==> src/rtl/mips_ctrl_pkg.sv <==
// Shared encodings for the multicycle MIPS main controller: opcodes, FSM states,
// datapath mux codes and the packed control-output bundle.
package mips_ctrl_pkg;

    localparam logic [5:0] OP_RTYPE = 6'd0;
    localparam logic [5:0] OP_J     = 6'd2;
    localparam logic [5:0] OP_BEQ   = 6'd4;
    localparam logic [5:0] OP_BNE   = 6'd5;
    localparam logic [5:0] OP_ADDI  = 6'd8;
    localparam logic [5:0] OP_LW    = 6'd35;
    localparam logic [5:0] OP_SW    = 6'd43;

    // Encoding is visible on the debug state port, so values are pinned.
    typedef enum logic [3:0] {
        S_IDLE   = 4'd0,
        S_FETCH  = 4'd1,
        S_DECODE = 4'd2,
        S_MEMADR = 4'd3,
        S_MEMRD  = 4'd4,
        S_MEMWB  = 4'd5,
        S_MEMWR  = 4'd6,
        S_EXEC   = 4'd7,
        S_RWB    = 4'd8,
        S_BRANCH = 4'd9,
        S_JUMP   = 4'd10,
        S_IEXEC  = 4'd11,
        S_IWB    = 4'd12
    } state_t;

    localparam logic [1:0] ALU_ADD   = 2'b00;
    localparam logic [1:0] ALU_SUB   = 2'b01;
    localparam logic [1:0] ALU_FUNCT = 2'b10;
    localparam logic [1:0] ALU_ADDI  = 2'b11;

    localparam logic [1:0] SRCB_REG     = 2'b00;
    localparam logic [1:0] SRCB_FOUR    = 2'b01;
    localparam logic [1:0] SRCB_IMM     = 2'b10;
    localparam logic [1:0] SRCB_IMM_SH2 = 2'b11;

    localparam logic [1:0] PC_ALU    = 2'b00;
    localparam logic [1:0] PC_ALUOUT = 2'b01;
    localparam logic [1:0] PC_JUMP   = 2'b10;

    typedef struct packed {
        logic       pc_write;
        logic       pc_write_cond;
        logic       branch_ne;
        logic       i_or_d;
        logic       mem_read;
        logic       mem_write;
        logic       ir_write;
        logic       mem_to_reg;
        logic       reg_dst;
        logic       reg_write;
        logic       alu_src_a;
        logic [1:0] alu_src_b;
        logic [1:0] alu_op;
        logic [1:0] pc_source;
        logic       illegal_op;
    } ctrl_t;

endpackage

==> src/rtl/mips_ctrl_decode.sv <==
// Moore output decode: state plus latched-opcode flags (and mem_ready in FETCH)
// to the full control bundle. Every field not set for a state stays 0.
module mips_ctrl_decode
    import mips_ctrl_pkg::*;
(
    input  state_t state,
    input  logic   mem_ready,
    input  logic   op_illegal,
    input  logic   op_bne,
    output ctrl_t  ctrl
);

    always_comb begin
        ctrl = '0;
        case (state)
            S_FETCH: begin
                ctrl.mem_read  = 1'b1;
                ctrl.alu_src_b = SRCB_FOUR;
                ctrl.alu_op    = ALU_ADD;
                ctrl.pc_source = PC_ALU;
                // IR and PC advance only in the cycle the fetch actually completes.
                ctrl.ir_write  = mem_ready;
                ctrl.pc_write  = mem_ready;
            end
            S_DECODE: begin
                ctrl.alu_src_b  = SRCB_IMM_SH2;
                ctrl.alu_op     = ALU_ADD;
                ctrl.illegal_op = op_illegal;
            end
            S_MEMADR: begin
                ctrl.alu_src_a = 1'b1;
                ctrl.alu_src_b = SRCB_IMM;
                ctrl.alu_op    = ALU_ADD;
            end
            S_MEMRD: begin
                ctrl.mem_read = 1'b1;
                ctrl.i_or_d   = 1'b1;
            end
            S_MEMWB: begin
                ctrl.reg_write  = 1'b1;
                ctrl.mem_to_reg = 1'b1;
            end
            S_MEMWR: begin
                ctrl.mem_write = 1'b1;
                ctrl.i_or_d    = 1'b1;
            end
            S_EXEC: begin
                ctrl.alu_src_a = 1'b1;
                ctrl.alu_src_b = SRCB_REG;
                ctrl.alu_op    = ALU_FUNCT;
            end
            S_RWB: begin
                ctrl.reg_write = 1'b1;
                ctrl.reg_dst   = 1'b1;
            end
            S_BRANCH: begin
                ctrl.alu_src_a     = 1'b1;
                ctrl.alu_src_b     = SRCB_REG;
                ctrl.alu_op        = ALU_SUB;
                ctrl.pc_write_cond = 1'b1;
                ctrl.pc_source     = PC_ALUOUT;
                ctrl.branch_ne     = op_bne;
            end
            S_JUMP: begin
                ctrl.pc_write  = 1'b1;
                ctrl.pc_source = PC_JUMP;
            end
            S_IEXEC: begin
                ctrl.alu_src_a = 1'b1;
                ctrl.alu_src_b = SRCB_IMM;
                ctrl.alu_op    = ALU_ADDI;
            end
            S_IWB: begin
                ctrl.reg_write = 1'b1;
            end
            default: ;
        endcase
    end

endmodule

==> src/rtl/mips_multicycle_controller.sv <==
// Multicycle MIPS main control FSM: state and latched-opcode registers plus
// next-state logic; output decode lives in mips_ctrl_decode.
module mips_multicycle_controller
    import mips_ctrl_pkg::*;
#(
    parameter int OPCODE_W = 6,
    parameter int ALUOP_W  = 2,
    parameter bit EN_ADDI  = 1'b1,
    parameter bit EN_JUMP  = 1'b1
) (
    input  logic                clock,
    input  logic                reset_n,
    input  logic [OPCODE_W-1:0] opcode,
    input  logic                mem_ready,
    output logic                pc_write,
    output logic                pc_write_cond,
    output logic                branch_ne,
    output logic                i_or_d,
    output logic                mem_read,
    output logic                mem_write,
    output logic                ir_write,
    output logic                mem_to_reg,
    output logic                reg_dst,
    output logic                reg_write,
    output logic                alu_src_a,
    output logic [1:0]          alu_src_b,
    output logic [ALUOP_W-1:0]  alu_op,
    output logic [1:0]          pc_source,
    output logic                illegal_op,
    output logic [3:0]          state
);

    state_t              state_q, state_d, dec_target;
    logic [OPCODE_W-1:0] op_q;
    logic                op_illegal;
    ctrl_t               ctrl;

    always_ff @(posedge clock or negedge reset_n) begin
        if (!reset_n) begin
            state_q <= S_IDLE;
            op_q    <= '0;
        end else begin
            state_q <= state_d;
            if (state_q == S_DECODE) op_q <= opcode;
        end
    end

    // DECODE dispatch uses the live opcode; the register only takes it at the end of DECODE.
    always_comb begin
        dec_target = S_FETCH;
        op_illegal = 1'b0;
        if (opcode == OPCODE_W'(OP_RTYPE))
            dec_target = S_EXEC;
        else if (opcode == OPCODE_W'(OP_LW) || opcode == OPCODE_W'(OP_SW))
            dec_target = S_MEMADR;
        else if (opcode == OPCODE_W'(OP_BEQ) || opcode == OPCODE_W'(OP_BNE))
            dec_target = S_BRANCH;
        else if (EN_ADDI && opcode == OPCODE_W'(OP_ADDI))
            dec_target = S_IEXEC;
        else if (EN_JUMP && opcode == OPCODE_W'(OP_J))
            dec_target = S_JUMP;
        else
            op_illegal = 1'b1;
    end

    always_comb begin
        state_d = S_IDLE;
        case (state_q)
            S_IDLE:   state_d = S_FETCH;
            S_FETCH:  state_d = mem_ready ? S_DECODE : S_FETCH;
            S_DECODE: state_d = dec_target;
            S_MEMADR: state_d = (op_q == OPCODE_W'(OP_SW)) ? S_MEMWR : S_MEMRD;
            S_MEMRD:  state_d = mem_ready ? S_MEMWB : S_MEMRD;
            S_MEMWB:  state_d = S_FETCH;
            S_MEMWR:  state_d = mem_ready ? S_FETCH : S_MEMWR;
            S_EXEC:   state_d = S_RWB;
            S_RWB:    state_d = S_FETCH;
            S_BRANCH: state_d = S_FETCH;
            S_JUMP:   state_d = S_FETCH;
            S_IEXEC:  state_d = S_IWB;
            S_IWB:    state_d = S_FETCH;
            default:  state_d = S_IDLE;
        endcase
    end

    mips_ctrl_decode u_decode (
        .state      (state_q),
        .mem_ready  (mem_ready),
        .op_illegal (op_illegal),
        .op_bne     (op_q == OPCODE_W'(OP_BNE)),
        .ctrl       (ctrl)
    );

    assign pc_write      = ctrl.pc_write;
    assign pc_write_cond = ctrl.pc_write_cond;
    assign branch_ne     = ctrl.branch_ne;
    assign i_or_d        = ctrl.i_or_d;
    assign mem_read      = ctrl.mem_read;
    assign mem_write     = ctrl.mem_write;
    assign ir_write      = ctrl.ir_write;
    assign mem_to_reg    = ctrl.mem_to_reg;
    assign reg_dst       = ctrl.reg_dst;
    assign reg_write     = ctrl.reg_write;
    assign alu_src_a     = ctrl.alu_src_a;
    assign alu_src_b     = ctrl.alu_src_b;
    assign alu_op        = ALUOP_W'(ctrl.alu_op);
    assign pc_source     = ctrl.pc_source;
    assign illegal_op    = ctrl.illegal_op;
    assign state         = state_q;

endmodule

==> config.mk <==
export PLATFORM = ihp-sg13g2
export DESIGN_NAME = mips_multicycle_controller
export DESIGN_NICKNAME = d
export VERILOG_FILES = /design/src/rtl/mips_ctrl_pkg.sv /design/src/rtl/mips_ctrl_decode.sv /design/src/rtl/mips_multicycle_controller.sv
export SDC_FILE = /design/constraint.sdc
export NUM_CORES = 1
export LEC_CHECK = 0
export ABC_CLOCK_PERIOD_IN_PS = 1800
export BUFFER_PORTS_ARGS = -buffer_cell sg13g2_buf_2
export CAP_MARGIN = 20
export CORE_AREA = 17 17 80 83
export CTS_CLUSTER_SIZE = 4
export DETAILED_ROUTE_END_ITERATION = 8
export DIE_AREA = 0 0 97 100
export PLACE_DENSITY = 0.7
export SLEW_MARGIN = 20
export SYNTH_ARGS = -nofsm -noshare
export SYNTH_HDL_FRONTEND = slang
export SYNTH_SLANG_ARGS = --single-unit
export TNS_END_PERCENT = 5
==> constraint.sdc <==
create_clock -name clock -period 1.8 [get_ports clock]
set_clock_uncertainty 0.1 [all_clocks]
set_input_delay 0.09 -clock clock [delete_from_list [all_inputs] [get_ports clock]]
set_output_delay 0.09 -clock clock [all_outputs]
set_load 0.01 [all_outputs]
Word level (Yosys, flattened, before mapping)
Cells that the tools add are included.

operators by class
  add/subtract/negate cells = 0
  multiply operators = 0
  div/mod/pow operators = 0
  magnitude comparators = 0
  eq/ne operators = 20
  shifts and indexed selects = 0
  multiplexer cells = 28
  bitwise gates (word level) = 0
  reduce and logical (&&, ||, !) cells = 9

operators by type and width
  cell                                                                   count
  4-bit one-hot mux with 8 select lines                                  1
  4-bit one-hot mux with 6 select lines                                  1
  4-bit equality test, second input constant                             5
  4-bit 2-to-1 mux                                                       5
  6-bit by 3-bit equality test with 1-bit output, second input constant  3
  6-bit equality test, second input constant                             3
  4-bit by 3-bit equality test with 1-bit output, second input constant  4
  1-bit 2-to-1 mux                                                       15
  4-bit by 2-bit equality test with 1-bit output, second input constant  2
  6-bit by 2-bit equality test with 1-bit output, second input constant  1
  6-bit by 4-bit equality test with 1-bit output, second input constant  1
  6-bit zero test                                                        1
  2-bit 2-to-1 mux                                                       3
  6-bit OR reduction                                                     1
  4-bit by 1-bit equality test with 1-bit output, second input constant  1
  4-bit zero test                                                        1
  2-bit one-hot mux with 2 select lines                                  1
  2-bit OR reduction                                                     2
  4-bit OR reduction                                                     1
  3-bit 2-to-1 mux                                                       1
  3-bit OR reduction                                                     1
  1-bit logical OR                                                       2
  1-bit one-hot mux with 2 select lines                                  1

word-level totals
  flip-flop bits (word level) = 10
  bits in latches = 0
  memory bits (writable) = 0
  ROM bits = 0
  input bits = 9
  output and inout port bits = 22
  word-level logic and storage cells = 59
  memories kept = 0

Logic depth before layout (Yosys ltp)
Gate-level depths: netlist of the first run.

  depth after elaboration = 7
  gate-level depth with buffers = 6
  gate-level depth less buffers = 4

By module
From an unflattened synthesis of the first run, not the netlist that was laid out.

second synthesis, totals
  cell total of the unflattened synthesis = 103
  area total of the unflattened synthesis = 1464.1 µm²

modules (own cells, without submodules)
  module                      times used  cells each  area an instance (µm²)  sequential area each (µm²)
  mips_multicycle_controller  1           66          1112.2                  489.9
  mips_ctrl_decode            1           37          352.0                   0.0

Worst setup path after synthesis of the first run
OpenSTA, ideal clock, no wires.

  path type = reg-to-reg
  start = reg state_q[2], in the netlist state[2]
  end = reg state_q[3], in the netlist state[3]
  setup time = 0.116 ns
  arrival = 0.850 ns
  required time = 1.584 ns
  setup slack = 0.734 ns
  stages on the path, launching flop included = 7
  buffers on the path = 2
  period minus slack after synthesis = 1.066 ns
  path through = dfrbpq_1 buf_8 or2_2 or2_2 buf_8 nor4_2 or2_1

on the way
  cells in the longest elaborated chain, start to end = 3
  elaborated cells on any way between the ends = 15
  those cells by class = eq/ne: 12; mux: 1; reduce/logical: 2

ends and longest elaborated chain
  element                                      line                              RTL
  from (decl)                                  mips_multicycle_controller.sv:33  state_t state_q, state_d, dec_target;
  from (signal assigned)                       mips_multicycle_controller.sv:43  state_q <= state_d;
  4-bit equality test (tied with other cells)  mips_multicycle_controller.sv:68  case (state_q)
  6-bit OR reduction (no line)                 --
  4-bit one-hot mux with 8 select lines *      mips_multicycle_controller.sv:68
  net state_d[3]                               mips_multicycle_controller.sv:33

Mark *: on every way through the listed nets, which the timed path passes. The rest lies on a longest branch.
A chain may end at the register's enable or synchronous reset.

Worst setup path after layout of the first run
  start = reg state_q[0], in the netlist state[0]
  end = out branch_ne

on the way
  cells in the longest elaborated chain, start to end = 2

ends and longest elaborated chain
  element              line                              RTL
  4-bit equality test  mips_ctrl_decode.sv:15            case (state)
  2-bit 2-to-1 mux     mips_ctrl_decode.sv:15
  to (decl)            mips_multicycle_controller.sv:17  output logic branch_ne,

No other way between the ends.

==> qor.yml, run 1 <==
status: "finished, final reports clean"
fp.dieW_um: 97
comb_power_share_pct: 46.0
pin_count: 31
p_sw_share_pct: 33.1
drtIter0Drc: 45
reg2reg_to: "op_q[4]$_DFFE_PN0P_"
n_antenna_cell: 0
ys_ff_latch: 10
wl_metal3_mm: 1.34
clock-root-buffer: "buf_2"
total_power_mw: 1.03
rows: 16
routed_wl_mm: 3.10
dp.cells: 130
cp-start-kind: "flop"
clk_pin_slew_ns: 0.06
nWellTaps: 0
place.gp.congestion: 0.544
antenna_found_initial: 0
post_drt_wl_per_cell_um: 23.3
setup_tns_ns: 0
ir_drop_v: 0.00395
avgSynthCellArea_um2: 13.8
regArea_um2: 490
cp_max_fo: 8
synth_area_leaders: "dfrbpq_1, nor2_1, a21oi_1, mux2_2, nor3_1"
cp-end-kind: "output port"
drv_fanout: 0
synth.most_common_cell: "nor2_1"
filler_cell_count: 243
relSlewSlack_pct: 90.8
cts_hold_buf: 0
hpwl_mm: 2.56
synth_ff_type: "dfrbpq_1"
crit_type: "flop to output port"
drtPass1Iterations: 4
cts_made_buffers: 3
synth_top_area_share_pct: 36.0
critPathSlowestCell: "dfrbpq_1"
clock_path_buffers: 2
via_per_inst: 5.89
holdWs_ns: 0.00546
grt_use_metal3_pct: 6.68
drive_above_1_share_pct: 30.8
cts_resized: 0
clock_power_share_pct: 7.6
syn_nets: 108
ys_types: 27
stdcell_count: 133
synth_top_area_cell: "dfrbpq_1"
placeableCoreArea_um2: 3770
p_seq_share_pct: 46.3
rsz0062_at_grt: "false"
cts_tree: "done"
nets: 144
grt_max_degree: 9
drc: 0
r2r-start: "state[0]$_DFF_PN0_"
ys_top_cells_by_count: "nor2_1, dfrbpq_1, a21oi_1"
grt_use_total_pct: 4.51
fp.dieH_um: 100
worstMarginPinSlew_ns: 0.232
setup-violations-final: 0
min_path_type: "primary input to asynchronous set/reset pin"
busiest_layer: "Metal2"
grtUsagemetal2_pct: 12.2
netlist_instances: 99
powerDensity_nw_per_um2: 630
metal4_length_um: 49
drv_slew: 0
required_ns: 1.61
syn_to_final_growth_pct: 19.8
grt-ovfl-total: 0
internal-power_uw: 688
ys_warn_count: 1
htree_levels: 1
vias: 783
syn_area_um2: 1360
rr_worst_depth: 4
critPathMaxStageDelay_ns: 0.25
first_global_vias: 737
cts_sinks: 10
regToRegSetupSlack_ns: 0.67
ys_seq_area_share_pct: 36.0
ant_nets: 0
min_period_ns: 1.32
critPathBufInv: 2
wirelength_metal2_mm: 1.70
final_util_pct: 43.3
leakage_nw: 140
die_area_um2: 9700
switching_power_uw: 340
port_buffers: 30
max_freq_mhz: 756
period_share_pct: 73.5
crit_chain: "buf_1 > nand2_1 > nor2_1 > and4_1 > buf_2"
cpLargestDelayFamily: "simple AND/OR/NAND/NOR gates"
cts_setup_buffers: 0
hold_violations: 0
multi_input_area_um2: 742
insertion_delay_ns: 0.16
drv_cap: 0
metal4_usage_pct: 0
crit_arrival_ns: 1.13
start_util_pct: 36.1
grt_pass1_wl_mm: 4.67
==> power by group through the flow <==
stage                     Clock (mW)  Sequential [mW]  Combinational, mW
after detailed placement           0            0.483              0.473
after CTS                     0.0807            0.478              0.476
after floorplan                    0            0.474              0.323
after global placement             0            0.479              0.467
after global routing          0.0873            0.489              0.519
final                         0.0784            0.477              0.473
==> layer usage <==
| layer | vias to the layer above | part of all wire [%] |
|---|---|---|
| Metal4 | 0 | 1.6 |
| Metal1 | 414 | - |
| Metal2 | 352 | 55 |
| Metal5 | - | 0 |
| Metal3 | 17 | 43 |
==> stage by stage <==
stage               cell area, um^2  worst slack (ns)
finish                         1630             0.476
detailed placement             1610             0.657
global placement               1610             0.709
floorplan                      1360             0.734
CTS                            1630             0.472
global route                   1630             0.319
==> area by class of cell <==
type	instances	area share, %
repair buffers	38	20.2
inverters	8	2.67
flip-flops and latches	10	30.0
clock buffers	3	1.67
multi-input cells	74	45.4
==> worst max path at each step <==
stage | from | endpoint | slack [ns] | cells past startpoint
3_5_place_dp | state[0]$_DFF_PN0_ | branch_ne | 0.66 | 5
4_1_cts | state[0]$_DFF_PN0_ | branch_ne | 0.47 | 5
3_3_place_gp | state[0]$_DFF_PN0_ | op_q[4]$_DFFE_PN0P_ | 0.71 | 4
6_report | state[0]$_DFF_PN0_ | branch_ne | 0.48 | 5
2_1_floorplan | state[2]$_DFF_PN0_ | state[3]$_DFF_PN0_ | 0.73 | 6
5_1_grt | state[0]$_DFF_PN0_ | branch_ne | 0.32 | 5
==> worst register-to-register path, stage delays in order, from the launching register on <==
cell,delay [ns]
dfrbpq_1,0.25
nand2b_1,0.14
or2_2,0.13
buf_1,0.18
mux2_2,0.22
==> layout by cell type, fill, tap and decap left out, drive strengths merged, types with 2 or more instances in the layout <==
cell    instances
nor2b           2
dfrbpq         10
nand4           2
nor4            4
inv             8
a21oi           9
buf            41
nand2b          6
nor2           12
mux2            4
nor3            8
or2             5
nand2           6
o21ai           6
a22oi           2
==> sequential cells by signal, summed over array words and instances, names as in the netlist <==
signal and flops:
state 4, op_q 6
==> cell families after synthesis <==
kind of cell / share of synthesized area (%)
DFF: 36.0
buffers and inverters: 9.59
AOI/OAI and AO/OA: 12.6
muxes: 5.86
and+or+nand+nor: 33.8
xor gates and xnor gates: 2.13
(Power assumes the default switching activity.)
==> run 2: changes to the inputs <==
--- a/config.mk
+++ b/config.mk
@@ -5,14 +5,14 @@
 export SDC_FILE = /design/constraint.sdc
 export NUM_CORES = 1
 export LEC_CHECK = 0
-export ABC_CLOCK_PERIOD_IN_PS = 1800
+export ABC_CLOCK_PERIOD_IN_PS = 1100
 export BUFFER_PORTS_ARGS = -buffer_cell sg13g2_buf_2
 export CAP_MARGIN = 20
 export CORE_AREA = 17 17 80 83
 export CTS_CLUSTER_SIZE = 4
 export DETAILED_ROUTE_END_ITERATION = 8
 export DIE_AREA = 0 0 97 100
-export PLACE_DENSITY = 0.7
+export PLACE_DENSITY = 0.72
 export SLEW_MARGIN = 20
 export SYNTH_ARGS = -nofsm -noshare
 export SYNTH_HDL_FRONTEND = slang
==> constraint.sdc (replaced) <==
create_clock -name clock -period 1.1 [get_ports clock]
set_clock_uncertainty 0.1 [all_clocks]
set_input_delay 0.055 -clock clock [delete_from_list [all_inputs] [get_ports clock]]
set_output_delay 0.055 -clock clock [all_outputs]
set_load 0.01 [all_outputs]
==> qor.yml, run 2 (same netlist as run 1, synthesis figures left out) <==
status: "finished, final reports clean"
reg2reg_to: "op_q[1]$_DFFE_PN0P_"
switching_power_uw: 641  # +88%
routed_wl_mm: 3.60  # +16%
hold_end: "op_q[5]$_DFFE_PN0P_"
grt_pass1_wl_mm: 5.30  # +13%
wl_metal3_mm: 1.35  # +0.22%
hold_violations: 0  # unchanged
insertion_delay_ns: 0.17  # about the same
regToRegSetupSlack_ns: 0.05  # -0.62 ns
grt_use_total_pct: 5.07  # +0.56 points
pin_count: 31  # unchanged
dp.cells: 136  # +4.6%
nets: 161  # +12%
fp.dieH_um: 100  # unchanged
ant_nets: 0  # unchanged
die_area_um2: 9700  # unchanged
p_seq_share_pct: 41.0  # -5.3 points
cp_max_fo: 5  # -3
grt-ovfl-total: 0  # unchanged
rsz0062_at_grt: "true"
vias: 846  # +8.0%
drv_fanout: 0  # unchanged
rows: 16  # unchanged
rr_worst_depth: 4  # unchanged
setup-violations-final: 0  # unchanged
first_global_vias: 831  # +13%
crit_arrival_ns: 0.90  # -0.23 ns
largest_register: "op_q"
clock_power_share_pct: 7.2  # -0.4 points
crit_type: "flop to output port"
clock-root-buffer: "buf_2"
htree_levels: 1  # unchanged
cts_sinks: 10  # unchanged
ir_drop_v: 0.00379  # -4.1%
nWellTaps: 0  # unchanged
r2r-start: "state[2]$_DFF_PN0_"
period_share_pct: 95.9
drc: 0  # unchanged
hold_depth: 3
min_period_ns: 1.05
start_util_pct: 36.1  # unchanged
placeableCoreArea_um2: 3770  # unchanged
drv_slew: 0  # unchanged
place.gp.congestion: 0.489  # -10%
p_sw_share_pct: 33.3  # +0.25 points
final_area_um2: 1880  # +15%
final_util_pct: 49.8  # +6.5 points
wirelength_metal2_mm: 2.12  # +24%
antenna_found_initial: 0  # unchanged
setup_tns_ns: 0  # unchanged
mostFrequentLayoutCells: "buf_2, buf_1, nor2_1"
filler_cell_count: 247  # +1.6%
cts_made_buffers: 3  # unchanged
max_freq_mhz: 948
required_ns: 0.94  # -0.67 ns
syn_to_final_growth_pct: 37.8
port_buffers: 30  # unchanged
total_power_mw: 1.92  # +87%
final_common_cell: "buf_2"
n_antenna_cell: 0  # unchanged
clk_pin_slew_ns: 0.07  # about the same
cp-end-kind: "output port"
stdcell_count: 150  # +13%
dpl_cell_area_um2: 1650  # +2.8%
drive_above_1_share_pct: 42.7  # +12 points
drv_cap: 0  # unchanged
relSlewSlack_pct: 91.2  # +0.40 points
grt_max_degree: 8  # -1
largest_register_ff_count: 6  # unchanged
min_from: "opcode[5]"
post_drt_wl_per_cell_um: 24.0  # +2.9%
drtPass1Iterations: 4  # unchanged
metal4_length_um: 131  # +170%
fp.dieW_um: 97  # unchanged
cts_tree: "done"
cp-start-kind: "flop"
min_path_type: "primary input to flop"
via_per_inst: 5.64  # -4.2%
powerDensity_nw_per_um2: 1020  # +63%
hpwl_mm: 2.72  # +6.2%
drtIter0Drc: 81  # +80%
leakage_nw: 127  # -9.5%
worstMarginPinSlew_ns: 0.222  # -0.0102 ns
clock_path_buffers: 2  # unchanged
comb_power_share_pct: 51.8  # +5.8 points
internal-power_mw: 1.28  # +86%
run 2: cell types whose count changed in the layout (fill, tap and decap cells not counted), sizes merged:
cell	delta
buf	+16
dlygate4sd3	+1
run 2: worst max path at each step:
| stage | start | end | slack (ns) | depth (start not counted) |
|---|---|---|---|---|
| after floorplan | state[2]$_DFF_PN0_ | state[3]$_DFF_PN0_ | 0.03 | 6 |
| final | state[1]$_DFF_PN0_ | pc_write | 0.05 | 7 |
| after CTS | state[3]$_DFF_PN0_ | alu_op[1] | 0.002 | 5 |
| after global routing | state[1]$_DFF_PN0_ | branch_ne | -0.04 | 6 |
| after global placement | state[2]$_DFF_PN0_ | op_q[2]$_DFFE_PN0P_ | 0.1 | 4 |
| after detailed placement | state[2]$_DFF_PN0_ | op_q[2]$_DFFE_PN0P_ | 0.09 | 4 |
run 2: metrics by stage:
step	setup WS [ns]	hold WS [ns]
detailed placement	0.0858	0.152
finish	0.0454	0.0123
global placement	0.0970	0.150
CTS	0.00178	0.0140
floorplan	0.0336	0.0520
global route	-0.0382	0.000704
run 2: power groups by stage:
stage | combinational (mW) | clock, mW | sequential, mW
6_report | 0.996 | 0.138 | 0.789
5_1_grt | 1.08 | 0.160 | 0.802
4_1_cts | 0.849 | 0.137 | 0.769
3_5_place_dp | 0.824 | 0 | 0.777
3_3_place_gp | 0.807 | 0 | 0.772
2_1_floorplan | 0.529 | 0 | 0.776
run 2: what timing repair did:
action / 4_1_cts / 5_1_grt
setup endpoints to repair: 3 / 19
endpoints found under the hold margin: 3 / 0
hold buffers: 1 / 0
resized for setup: 5 / 22
setup buffers: 1 / 9
pin swaps: 1 / 3
run 2: area by class of cell:
type                       count  area [um^2]  share of cell area (%)
timing repair buffer          55          523                    27.8
clock buffer                   3         27.2                    1.45
multi-input combinational     74          786                    41.8
inverter                       8         45.4                    2.42
sequential                    10          497                    26.5
run 2: worst max-delay path, cell delays in order, from the launching register on:
cell and delay [ns]:
dfrbpq_2 0.21, buf_8 0.08, nand3b_1 0.11, buf_2 0.10, nor2_2 0.06, a21oi_2 0.04
nor2_2 0.05, buf_2 0.08
run 2: per-layer routing:
layer   vias up  share of wire [%]  track usage (%)
Metal3       28                 37             6.91
Metal4        0                3.6            0.160
Metal1      446                  -                -
Metal5        -                  0                0
Metal2      372                 59             14.4
==> run 3: changes to the inputs <==
--- a/config.mk
+++ b/config.mk
@@ -12,7 +12,7 @@
 export CTS_CLUSTER_SIZE = 4
 export DETAILED_ROUTE_END_ITERATION = 8
 export DIE_AREA = 0 0 97 100
-export PLACE_DENSITY = 0.72
+export PLACE_DENSITY_LB_ADDON = 0.08
 export SLEW_MARGIN = 20
 export SYNTH_ARGS = -nofsm -noshare
 export SYNTH_HDL_FRONTEND = slang
==> qor.yml, run 3 (same netlist as run 1, synthesis figures left out) <==
cp-start-kind: "flop"
syn_to_final_growth_pct: 31.4
vias: 796  # -5.9%
worstMarginPinSlew_ns: 0.224  # +0.00227 ns
grt_pass1_wl_mm: 5.26  # -0.81%
cpMostUsedCell: "buf_1"
rr_worst_depth: 7  # +3
rows: 16  # unchanged
final_common_cell: "buf_2"
drc: 0  # unchanged
nets: 153  # -5.0%
ant_nets: 0  # unchanged
worst_slack_ns: 0.0550  # +0.00960 ns
clock_path_buffers: 2  # unchanged
setup-violations-final: 0  # unchanged
critPathMaxStageDelay_ns: 0.20  # about the same
insertion_delay_ns: 0.16  # about the same
status: "finished, final reports clean"
antenna_found_initial: 0  # unchanged
ir_drop_v: 0.00463  # +22%
drv_cap: 0  # unchanged
cts_made_buffers: 3  # unchanged
crit_chain: "buf_8 > nand3b_1 > buf_1 > buf_1 > or2_2 > a21oi_1 > or3_1"
drive_above_1_share_pct: 40.8  # -1.8 points
regArea_um2: 495  # -0.37%
leakage_nw: 132  # +3.8%
cts_sinks: 10  # unchanged
metal4_length_um: 17  # -87%
post_drt_wl_per_cell_um: 22.9  # -4.5%
cp_max_fo: 5  # unchanged
hold_depth: 3  # unchanged
setup_tns_ns: 0  # unchanged
powerDensity_nw_per_um2: 1010  # -0.89%
filler_cell_count: 245  # -0.81%
drv_fanout: 0  # unchanged
crit_type: "flop to flop"
max_freq_mhz: 957  # +0.92%
relSlewSlack_pct: 91.1  # about the same
largest_register_ff_count: 6  # unchanged
clock-root-buffer: "buf_2"
wirelength_metal2_mm: 1.77  # -16%
grt-ovfl-total: 0  # unchanged
pre_cts_ws_ns: 0.0748  # -0.0110 ns
pin_count: 31  # unchanged
period_share_pct: 95.0  # -0.87 points
fp.dieH_um: 100  # unchanged
drv_slew: 0  # unchanged
place.gp.congestion: 0.522  # +6.8%
hpwl_mm: 2.69  # -0.91%
via_per_inst: 5.61  # -0.61%
routed_wl_mm: 3.25  # -9.6%
critPathSlowestCell: "dfrbpq_2"
port_buffers: 30  # unchanged
largest_register: "op_q"
fp.dieW_um: 97  # unchanged
drtPass1Iterations: 4  # unchanged
crit_arrival_ns: 0.99  # +0.09 ns
drtIter0Drc: 30  # -63%
required_ns: 1.04  # +0.10 ns
cp-end-kind: "flop"
placeableCoreArea_um2: 3770  # unchanged
min_path_type: "primary input to flop"
multi_input_area_um2: 771  # -1.8%
n_antenna_cell: 0  # unchanged
wl_metal3_mm: 1.44  # +6.9%
grt_max_degree: 9  # +1
start_util_pct: 36.1  # unchanged
min_period_ns: 1.04  # -0.00960 ns
rsz0062_at_grt: "true"
nWellTaps: 0  # unchanged
grt_use_total_pct: 5.00  # -0.067 points
first_global_vias: 865  # +4.1%
cts_tree: "done"
die_area_um2: 9700  # unchanged
hold_violations: 0  # unchanged
clk_pin_slew_ns: 0.06  # about the same
htree_levels: 1  # unchanged
mostFrequentLayoutCells: "buf_2, nor2_1, a21oi_1, buf_1"
run 3: changes by cell type in the layout (fill, tap and decap cells not counted), sizes merged:
cell | before | now
buf | 57 | 49
run 3: layer usage:
layer / vias up / global-route usage, % / part of all wire (%)
Metal1: 430 / - / -
Metal2: 354 / 11.8 / 55
Metal3: 10 / 8.66 / 44
Metal4: 2 / 0 / 0.52
Metal5: - / 0 / 0.62
run 3: cell type report:
class	count	share of cell area [%]
Multi-Input combinational cell	74	43.1
Clock buffer	3	1.52
Sequential cell	10	27.7
Timing Repair Buffer	47	25.2
Inverter	8	2.53
run 3: metrics by stage:
step	std cells	cell area, um^2	util (%)	hold slack, ns	power, mW
6_report	142	1790	47.5	0.0220	1.82
3_5_place_dp	136	1650	43.8	0.140	1.60
2_1_floorplan	99	1360	-	0.0520	1.30
5_1_grt	142	1790	47.5	0.0161	1.96
4_1_cts	140	1720	45.7	0.0178	1.77
3_3_place_gp	136	1650	43.8	0.140	1.60
run 3: worst paths after layout:
check                                          from                   to  slack, ns
worst max-delay path             state[0]$_DFF_PN0_   state[1]$_DFF_PN0_       0.06
worst min-delay path                      opcode[3]  op_q[3]$_DFFE_PN0P_       0.02
min in group asynchronous                   reset_n   state[2]$_DFF_PN0_       0.33
max in group asynchronous                   reset_n  op_q[0]$_DFFE_PN0P_       0.27
worst min register to register  op_q[3]$_DFFE_PN0P_  op_q[3]$_DFFE_PN0P_       0.21
worst max register to register   state[0]$_DFF_PN0_   state[1]$_DFF_PN0_       0.06
run 3: worst max-delay path, delay by kind of cell (launching register included):
| kind | cells | cell delay, ns |
|---|---|---|
| AO/OA/AOI/OAI | 1 | 0.07 |
| AND/OR/NAND/NOR | 3 | 0.32 |
| buffers and inverters | 3 | 0.24 |
| flip-flops | 1 | 0.20 |
run 3: timing repair:
| action | 4_1_cts | 5_1_grt |
|---|---|---|
| hold buffers | 1 | 0 |
| setup endpoints to repair | 4 | 13 |
| setup buffers | 0 | 2 |
| resized for setup | 5 | 13 |
| endpoints found under the hold margin | 2 | 0 |
| pin swaps | 0 | 3 |
run 3: report_power, final:
part           switching (mW)  internal (mW)
clock                  0.0726         0.0542
combinational           0.428          0.473
sequential             0.0734          0.716
